### src/rtl/mmc_cmd_framer_if.sv
// Byte-stream bundle between the MMC edge-detect stage, the command framer
// and the FX2 FIFO4 writer.
//
// Handshake: sample_strobe is a one-cycle qualifier for sample_cmd with no
// back-pressure. On the output side a byte transfers on every FIFO_clk edge
// where out_valid && out_ready are both high. out_data is stable while
// out_valid is high and out_ready is low. out_valid never depends on out_ready.
interface mmc_cmd_framer_if;
    logic       sample_strobe;
    logic       sample_cmd;
    logic [7:0] out_data;
    logic       out_valid;
    logic       out_ready;

    // Environment side: drives the MMC samples and the consumer ready.
    modport master (
        output sample_strobe,
        output sample_cmd,
        output out_ready,
        input  out_data,
        input  out_valid
    );

    // Framer side.
    modport slave (
        input  sample_strobe,
        input  sample_cmd,
        input  out_ready,
        output out_data,
        output out_valid
    );
endinterface

### src/rtl/mmc_cmd_framer.sv
// MMC CMD-line framer. It assembles 48-bit command/response frames from
// strobed CMD samples and checks CRC7 and the end bit. Each frame becomes a
// 7-byte record (status + 6 frame bytes) queued in a small first-word-fall-through
// byte FIFO for the FX2 writer.
module mmc_cmd_framer #(
    parameter int DEPTH = 16,
    parameter int LW    = 5
) (
    input  logic             FIFO_clk,
    input  logic             reset_n,
    mmc_cmd_framer_if.slave  bus,
    output logic             frame_busy,
    output logic [7:0]       drop_count,
    output logic [LW-1:0]    fifo_level,
    output logic             fsm_state     // debug: 1 while the shifter is in SHIFT
);
    localparam int AW = LW - 1;

    typedef enum logic {S_IDLE = 1'b0, S_SHIFT = 1'b1} state_t;

    state_t       state, state_nxt;
    logic [5:0]   bitcnt, bitcnt_nxt;
    logic [47:0]  shreg, shreg_nxt;
    logic [6:0]   crc, crc_nxt;
    logic         done_nxt, frame_done;

    logic [55:0]  hold;
    logic [2:0]   emit_cnt;
    logic [4:0]   seq;
    logic         sticky;
    logic         crc_ok, end_ok, has_room;
    logic         push, pop;
    logic [7:0]   push_data;

    logic [7:0]    mem [DEPTH];
    logic [AW-1:0] wr_ptr, rd_ptr;

    // One serial step of CRC7, polynomial x^7 + x^3 + 1.
    function automatic logic [6:0] crc7_step(input logic [6:0] c, input logic b);
        logic fb;
        fb = c[6] ^ b;
        return {c[5:0], 1'b0} ^ (fb ? 7'h09 : 7'h00);
    endfunction

    // Shifter state, bit count, frame and CRC registers.
    always_ff @(posedge FIFO_clk) begin
        if (!reset_n) begin
            state      <= S_IDLE;
            bitcnt     <= 6'd0;
            shreg      <= 48'd0;
            crc        <= 7'd0;
            frame_done <= 1'b0;
        end else begin
            state      <= state_nxt;
            bitcnt     <= bitcnt_nxt;
            shreg      <= shreg_nxt;
            crc        <= crc_nxt;
            frame_done <= done_nxt;
        end
    end

    // Next-state logic: advance only on a strobe; the CRC covers the first 40 bits.
    always_comb begin
        state_nxt  = state;
        bitcnt_nxt = bitcnt;
        shreg_nxt  = shreg;
        crc_nxt    = crc;
        done_nxt   = 1'b0;
        if (bus.sample_strobe) begin
            case (state)
                S_IDLE: begin
                    if (!bus.sample_cmd) begin
                        state_nxt  = S_SHIFT;
                        bitcnt_nxt = 6'd1;
                        shreg_nxt  = 48'd0;     // start bit is a 0 in bit 0
                        crc_nxt    = 7'd0;      // a zero bit from a zero CRC stays zero
                    end
                end
                S_SHIFT: begin
                    shreg_nxt  = {shreg[46:0], bus.sample_cmd};
                    bitcnt_nxt = bitcnt + 6'd1;
                    if (bitcnt < 6'd40) begin
                        crc_nxt = crc7_step(crc, bus.sample_cmd);
                    end
                    if (bitcnt == 6'd47) begin
                        state_nxt = S_IDLE;
                        done_nxt  = 1'b1;
                    end
                end
                default: state_nxt = S_IDLE;
            endcase
        end
    end

    assign frame_busy = (state == S_SHIFT);
    assign fsm_state  = (state == S_SHIFT);

    assign crc_ok    = (crc == shreg[7:1]);
    assign end_ok    = shreg[0];
    assign has_room  = (fifo_level <= LW'(DEPTH - 7));
    assign push      = (emit_cnt != 3'd0);
    assign push_data = hold[55:48];

    // Capture decision after frame_done, then stream the hold register out one byte per cycle.
    always_ff @(posedge FIFO_clk) begin
        if (!reset_n) begin
            hold       <= 56'd0;
            emit_cnt   <= 3'd0;
            seq        <= 5'd0;
            sticky     <= 1'b0;
            drop_count <= 8'd0;
        end else if (frame_done) begin
            if (has_room) begin
                hold     <= {crc_ok, end_ok, sticky, seq, shreg};
                emit_cnt <= 3'd7;
                seq      <= seq + 5'd1;
                sticky   <= 1'b0;
            end else begin
                if (drop_count != 8'hFF) begin
                    drop_count <= drop_count + 8'd1;
                end
                sticky <= 1'b1;
            end
        end else if (push) begin
            hold     <= {hold[47:0], 8'h00};
            emit_cnt <= emit_cnt - 3'd1;
        end
    end

    assign pop           = bus.out_valid && bus.out_ready;
    assign bus.out_valid = (fifo_level != '0);
    assign bus.out_data  = bus.out_valid ? mem[rd_ptr] : 8'h00;

    // FIFO storage write port.
    always_ff @(posedge FIFO_clk) begin
        if (reset_n && push) begin
            mem[wr_ptr] <= push_data;
        end
    end

    // FIFO pointers and occupancy; pointers wrap naturally at DEPTH.
    always_ff @(posedge FIFO_clk) begin
        if (!reset_n) begin
            wr_ptr     <= '0;
            rd_ptr     <= '0;
            fifo_level <= '0;
        end else begin
            if (push) wr_ptr <= wr_ptr + AW'(1);
            if (pop)  rd_ptr <= rd_ptr + AW'(1);
            case ({push, pop})
                2'b10:   fifo_level <= fifo_level + LW'(1);
                2'b01:   fifo_level <= fifo_level - LW'(1);
                default: fifo_level <= fifo_level;
            endcase
        end
    end

    // Space is reserved before a record starts, so a push into a full FIFO is a design bug.
    a_no_overflow: assert property (@(posedge FIFO_clk) disable iff (!reset_n)
        !(push && fifo_level == LW'(DEPTH)));

endmodule

### src/flat_wrapper.sv
// flat-port wrapper written by rule: the top's interface ports become plain ports
module mmc_cmd_framer_flat 
#(
    parameter int DEPTH = 16,
    parameter int LW    = 5
)
  (FIFO_clk, reset_n, frame_busy, drop_count, fifo_level, fsm_state, bus_sample_strobe, bus_sample_cmd, bus_out_ready, bus_out_data, bus_out_valid);
  mmc_cmd_framer_if bus_i ();
  input  logic FIFO_clk;
  input  logic reset_n;
  output logic frame_busy;
  output logic [7:0] drop_count;
  output logic [LW-1:0] fifo_level;
  output logic fsm_state;
  input wire logic [$bits(bus_i.sample_strobe)-1:0] bus_sample_strobe;
  input wire logic [$bits(bus_i.sample_cmd)-1:0] bus_sample_cmd;
  input wire logic [$bits(bus_i.out_ready)-1:0] bus_out_ready;
  output wire logic [$bits(bus_i.out_data)-1:0] bus_out_data;
  output wire logic [$bits(bus_i.out_valid)-1:0] bus_out_valid;
  assign bus_i.sample_strobe = bus_sample_strobe;
  assign bus_i.sample_cmd = bus_sample_cmd;
  assign bus_i.out_ready = bus_out_ready;
  assign bus_out_data = bus_i.out_data;
  assign bus_out_valid = bus_i.out_valid;
  mmc_cmd_framer #(.DEPTH(DEPTH), .LW(LW)) u_core (.FIFO_clk(FIFO_clk), .reset_n(reset_n), .bus(bus_i), .frame_busy(frame_busy), .drop_count(drop_count), .fifo_level(fifo_level), .fsm_state(fsm_state));
endmodule
### config.mk
export PLATFORM = asap7
export DESIGN_NAME = mmc_cmd_framer_flat
export DESIGN_NICKNAME = d
export VERILOG_FILES = /design/src/rtl/mmc_cmd_framer_if.sv /design/src/rtl/mmc_cmd_framer.sv /design/src/flat_wrapper.sv
export SDC_FILE = /design/constraint.sdc
export NUM_CORES = 1
export LEC_CHECK = 0
export BUFFER_PORTS_ARGS = -buffer_cell BUFx2_ASAP7_75t_R
export CELL_PAD_IN_SITES_DETAIL_PLACEMENT = 1
export CELL_PAD_IN_SITES_GLOBAL_PLACEMENT = 2
export CORE_MARGIN = 3
export CORE_UTILIZATION = 43
export CORNER = WC
export DETAILED_ROUTE_END_ITERATION = 6
export PLACE_DENSITY = 0.93
export SETUP_SLACK_MARGIN = 15.0
export SLEW_MARGIN = 40
export SYNTH_ARGS = -nofsm -noshare
export SYNTH_HDL_FRONTEND = slang
export SYNTH_SLANG_ARGS = --single-unit
### constraint.sdc
# times in ps, capacitances in fF
create_clock -name FIFO_clk -period 610 [get_ports FIFO_clk]
set_input_delay 61 -clock FIFO_clk [delete_from_list [all_inputs] [get_ports FIFO_clk]]
set_output_delay 61 -clock FIFO_clk [all_outputs]
set_load 10 [all_outputs]
==> results.md, run 1 <==
- Clk buf depth: 3
- Worst path top cell family by delay: flip-flops
- Distinct cells, synth: 40
- Number of global-route vias before repair: 12200
- Slew margin rel.: 44.1%
- Switching part of the total: 32.1%
- Comb pwr share: 32.6%
- Syn avg cell area: 0.137 µm²
- First-pass GRT wire length: 6370 µm
- Worst-margin pin slew: 179 ps
- Die area: 737 µm²
- Drt total wl: 4050 µm
- # diodes: 0
- Fin. max-slew vios: 0
- DRT antenna net count: 0
- Outcome: complete, no violations
- Commonest non-fill, non-tap cells in the layout: DFFHQNx1, AOI21x1, AND3x1
- Clock slew at reported path FFs: 22 ps
- Power density over the cells: 6340 nW/µm²
- Routability congestion estimate: 0.552
- Setup violators final: 0
- Cell Area, Placed: 193 µm²
- Max VDD drop: 0.00342 V
- Via density: 8.13
- Worst clock skew: 10.4 ps
- Worst-path fanout max: 8
- Total number of vias: 12800
- Gr ovfl total: 0
- Core Area: 439 µm²
- Worst r2r src: u_core.fifo_level[0]
- Critical path's slowest cell: DFFHQNx3
- Root Driver: BUFx4
- Power Internal: 0.887 mW
- Die W: 27.2 µm
- Synth Flop Type: DFFHQNx1
- Unrepaired setup endpoints after global routing: yes
- WP buf/inv: 3
- Synth Cell Area: 192 µm²
- Clock share of power: 26.7%
- Max H-tree Level: 2
- WP data arrival: 536 ps
- Synth Warn #: 1
- Die height: 27.2 µm
- I/O Buffers: 28
- #FFs+latches synth: 281
- Seq/Total Area, Yosys: 42.6%
- DRT Pass-1 Iters: 4
- Clock sinks: 281
- Fill cells: 2638
- Area taken by multi-input logic gates: 94.3 µm²
- Area share of the largest cell type after synthesis: 42.6%
- Final cell count without fillers: 1580
- Nets@finish: 1408
- Reg area: 82.1 µm²
- Wire per inst: 2.56 µm
- CP Cell Sequence: BUFx12f, BUFx2, NAND2x1, OA211x2, OA33x2, AND3x1, BUFx6f
- Total track usage: 6.45%
- Register share of total power: 40.7%
- Ratio of final minimum period to clock period: 97.9%
- Crit Path Category: reg2out
- Total CTS buffers: 36
- Leading area contributor after synthesis: DFFHQNx1
- Insertion delay to the later sink of the worst-skew pair: 144 ps
- Drt first-iter violations: 406
- CTS tree: done
- Minimum clock period: 597 ps
- Leakage: 2730 nW
- Startpoint type of the worst setup path: flop
- Net Sw Power: 0.421 mW
- Hold Fails Final Rpt: 0
- Layout area overhead: 7.54%
- Number of placed I/O pins: 29
- Max-Cap Viols: 0
- Synth async-reset ratio: 0%
- Placed cell count: 1495
- Post-DP HPWL: 2610 µm
- Worst Hold Class: in2reg
- Syn_nets: 1409
- Final Instance Area: 207 µm²
- DRC violations left: 0
- CP peak stage delay: 123 ps
- CP Capture Type: output port
- Cells after Synth: 1403
- Site Rows: 77
- Starting Density: 43.8%
- Hold Startpoint: bus_out_ready
- Pin count of the biggest net entering global routing: 55
- Share of layout cells above drive strength 1: 28.8%
- Most common cell after layout, fill and taps aside: DFFHQNx1
- Fmax: 1.67 GHz
- Synth area leaders: DFFHQNx1, AOI21x1, AND3x1
- Critical Path RT: 549 ps
==> worst reg2reg max path, stage by stage (launching register included) <==
cell and delay, ps:
DFFHQNx1 101, AND5x1 75, INVx2 36, AND3x1 40, FAx1 55, INVx1 32
OR5x1 83, OA22x2 43, OA211x2 52
==> cell usage after synthesis (2+ instances only) <==
master      n
OAI22x1    51
AND3x2      2
OR2x2       4
AOI211x1    2
AOI21x1   149
AO221x1    46
OR3x1      58
AND5x2      2
OA21x2     56
OR4x1      12
DFFHQNx1  281
NOR2x1     16
NAND2x1   122
BUFx4f      7
AND3x1    131
AND4x1      8
BUFx6f      9
AND2x2     62
OA33x2     16
OAI21x1     8
XOR2x2      9
XNOR2x2     4
BUFx2      89
AO21x1     21
OR5x1       7
AND5x1      2
OR4x2       2
BUFx3      32
INVx1     105
NOR3x1      2
INVx2       3
OA211x2    75
NAND3x1     3
==> worst paths after layout <==
check                                            end  slack [ps]  cells past startpoint
worst min register to register      u_core.mem[6][2]          78                      1
worst max register to register  u_core.fifo_level[4]          80                      8
worst min-delay path            u_core.fifo_level[2]          13                      4
worst max-delay path                 bus_out_data[0]          13                      7
==> power groups by stage <==
| stage | clock network [mW] | registers [mW] | logic [mW] |
|---|---|---|---|
| floorplan | 0 | 0.539 | 0.345 |
| detailed placement | 0 | 0.550 | 0.386 |
| CTS | 0.353 | 0.534 | 0.423 |
| finish | 0.350 | 0.534 | 0.427 |
| global placement | 0 | 0.548 | 0.374 |
| global route | 0.369 | 0.536 | 0.445 |
==> routing by layer <==
| layer | up-vias | GRT usage, % | routed length, µm |
|---|---|---|---|
| M7 | - | 0 | 0 |
| M3 | 563 | 13.2 | 2030 |
| M6 | 0 | 0 | 0 |
| M2 | 7246 | 15.1 | 1610 |
| M1 | 4953 | - | - |
| M4 | 76 | 1.52 | 336 |
| M5 | 0 | 1.26 | 72 |
==> through the flow <==
stage | power, mW | hold slack [ps] | setup TNS, ps | setup slack, ps | util [%]
after floorplan | 0.883 | 73.8 | 0 | 24.1 | -
after global placement | 0.923 | 76.4 | 0 | 97.1 | 43.4
after detailed placement | 0.935 | 76.5 | 0 | 89.5 | 44.0
after CTS | 1.31 | 2.70 | 0 | 8.67 | 46.8
after global routing | 1.35 | 0.938 | -56.9 | -9.54 | 47.1
final | 1.31 | 12.9 | 0 | 13.0 | 47.1
==> registers in the layout, summed over array words and instances, names as in the netlist, named ones only <==
signal,cells
u_core.mem,128
u_core.seq,5
u_core.emit_cnt,3
u_core.drop_count,8
u_core.bitcnt,6
u_core.frame_busy,1
u_core.sticky,1
u_core.rd_ptr,4
u_core.hold,56
u_core.frame_done,1
u_core.wr_ptr,4
u_core.crc,7
u_core.shreg,48
u_core.fifo_level,5
==> area by class of cell <==
type                    instances  share of cell area [%]
clock inverters                 2                  0.0705
well taps                     154                    2.17
clock buffers                  60                    4.08
flip-flops and latches        281                    39.7
multi-input cells             877                    45.6
inverters                     108                    2.34
repair buffers                 98                    6.11
==> cell families after synthesis <==
logic type | after synthesis | synth area share, %
AND/OR/NAND/NOR | 435 | 20.7
AO/OA/AOI/OAI | 427 | 27.1
flip-flops | 281 | 42.6
buffers and inverters | 245 | 8.41
XOR/XNOR | 14 | 1.17
adder cells (fa/ha/maj) | 1 | 0.106
==> what timing repair did <==
action                                  CTS  global route
endpoints found under the setup margin    8             8
cloned                                    5             1
hold buffers                              5             0
hold endpoints to repair                  4             0
pin swaps                                 0             1
setup buffers                             6             0
resized for setup                        58             5
Note: power is estimated with default switching activity, not from simulation.
==> inputs of run 2 (changes only) <==
--- a/config.mk
+++ b/config.mk
@@ -8,7 +8,6 @@
 export BUFFER_PORTS_ARGS = -buffer_cell BUFx2_ASAP7_75t_R
 export CELL_PAD_IN_SITES_DETAIL_PLACEMENT = 1
 export CELL_PAD_IN_SITES_GLOBAL_PLACEMENT = 2
-export CORE_MARGIN = 3
 export CORE_UTILIZATION = 43
 export CORNER = WC
 export DETAILED_ROUTE_END_ITERATION = 6
==> run 2 against run 1 <==
Register-to-register slack hardly changed; sequential power about the same; count of clock-buffer cells in the layout rose by 3; utilization fell by 1.2 points; first-iteration DRC count rose by 16%; flip-flop and latch count did not move; routed wire length decreased by 1.2%; hold slack improved by 4.0 ps; power is 0.87% lower; critical path type unchanged; critical endpoint is now bus_out_data[3]; largest cell class unchanged; largest power group unchanged.
==> results.md, run 2 (synthesis results as in run 1) <==
- # diodes: 0
- Worst-margin pin slew: 177 ps
- Setup TNS: 0 ps
- Insertion delay to the later sink of the worst-skew pair: 142 ps
- Final Total Pwr: 1.30 mW
- Fmax: 1.68 GHz
- Top reg by flops: u_core.mem
- Crit Path Category: reg2out
- Total track usage: 9.05%
- Power density over the cells: 6370 nW/µm²
- Post-DP HPWL: 2550 µm
- Max-Cap Viols: 0
- Routability congestion estimate: 0.555
- CTS tree: done
- Minimum clock period: 595 ps
- Ratio of final minimum period to clock period: 97.6%
- Gr ovfl total: 0
- Layout area overhead: 6.09%
- Max H-tree Level: 2
- DRC violations left: 0
- Worst r2r src: u_core.fifo_level[1]
- Hold Fails Final Rpt: 0
- Drt total wl: 4000 µm
- Clock sinks: 281
- Largest register FFs: 128
- Number of placed I/O pins: 29
- Clk buf depth: 3
- WP data arrival: 534 ps
- Wire per inst: 2.55 µm
- Via density: 8.16
- Fin util: 45.9%
- Worst-path fanout max: 29
- Biggest regs: u_core.mem: 128 flops, u_core.hold: 56 flops, u_core.shreg: 48 flops
- Critical Path RT: 549 ps
- Die height: 23.2 µm
- Startpoint type of the worst setup path: flop
- Nets@finish: 1395
- WHS: 16.9 ps
- Setup violators final: 0
- Site Rows: 78
- I/O Buffers: 28
- Slew margin rel.: 44.7%
- Root Driver: BUFx4
- Max VDD drop: 0.00448 V
- Die W: 23.2 µm
- Die area: 536 µm²
- Most common cell after layout, fill and taps aside: DFFHQNx1
- Commonest non-fill, non-tap cells in the layout: DFFHQNx1, AOI21x1, AND3x1
- Pin count of the biggest net entering global routing: 51
- Core Area: 445 µm²
- DRT antenna net count: 0
- Outcome: complete, no violations
- Total CTS buffers: 36
- Drt first-iter violations: 469
- Worst Hold Class: in2reg
- Unrepaired setup endpoints after global routing: yes
- Total number of vias: 12800
- DRT Pass-1 Iters: 4
- Fin. max-slew vios: 0
- Starting Density: 43.3%
- Clock slew at reported path FFs: 22 ps
- First-pass GRT wire length: 6370 µm
- Share of layout cells above drive strength 1: 28.1%
- CP Capture Type: output port
- Number of global-route vias before repair: 12100
- Leakage: 2630 nW
- Hold Startpoint: bus_sample_strobe
- Worst clock skew: 11.8 ps
## run 2: changes by cell type in the layout (fill, tap and decap cells not counted), sizes merged
cell / previous run / this run
BUF: 158 / 148
INV: 110 / 109
## run 2: per-layer routing
metal | vias to the layer above | wire length (µm) | track usage, %
M1 | 4928 | - | -
M2 | 7164 | 1610 | 22.2
M3 | 660 | 1990 | 18.4
M4 | 65 | 337 | 1.68
M5 | 0 | 66 | 1.66
M6 | 0 | 0 | 0
M7 | - | 0 | 0
## run 2: path summary, 6_finish.rpt
kind / end / slack (ps) / depth (start not counted)
worst max-delay path: bus_out_data[3] / 15 / 6
worst min-delay path: u_core.bitcnt[0] / 17 / 4
worst max register to register: u_core.fifo_level[4] / 80 / 8
worst min register to register: u_core.shreg[47] / 78 / 1
## run 2: timing repair
item	4_1_cts	5_1_grt
setup buffers	2	0
gates cloned	3	0
pin swaps	0	3
setup endpoints to repair	8	8
hold buffers	5	0
hold endpoints to repair	14	0
gates resized for setup	47	3
## run 2: area by class of cell
cell class | instances | area [µm²]
fill | 2670 | 241
clock inverter | 1 | 0.117
sequential | 281 | 82.0
multi-input combinational | 877 | 94.3
tap | 156 | 4.55
inverter | 108 | 4.83
timing repair buffer | 85 | 9.64
clock buffer | 63 | 8.66
## run 2: power by group
part / internal, mW / total, mW / leakage, nW / switching [mW]
combinational: 0.178 / 0.411 / 1690 / 0.232
sequential: 0.499 / 0.534 / 785 / 0.0342
clock: 0.200 / 0.354 / 156 / 0.154
total: 0.878 / 1.30 / 2630 / 0.420
## run 2: metrics by stage
| stage | area (µm²) | setup WS (ps) | cells |
|---|---|---|---|
| floorplan | 192 | 24.1 | 1403 |
| global placement | 191 | 90.8 | 1486 |
| detailed placement | 192 | 88.1 | 1493 |
| CTS | 203 | 14.1 | 1567 |
| global route | 204 | -1.96 | 1571 |
| finish | 204 | 14.9 | 1571 |
## run 2: worst max-delay path, cell delays in order (launching register included)
cell and delay [ps]:
DFFHQNx1 82, INVx1 33, BUFx4f 52, OA211x2 76, OA33x2 64, AND3x1 35, BUFx6f 37
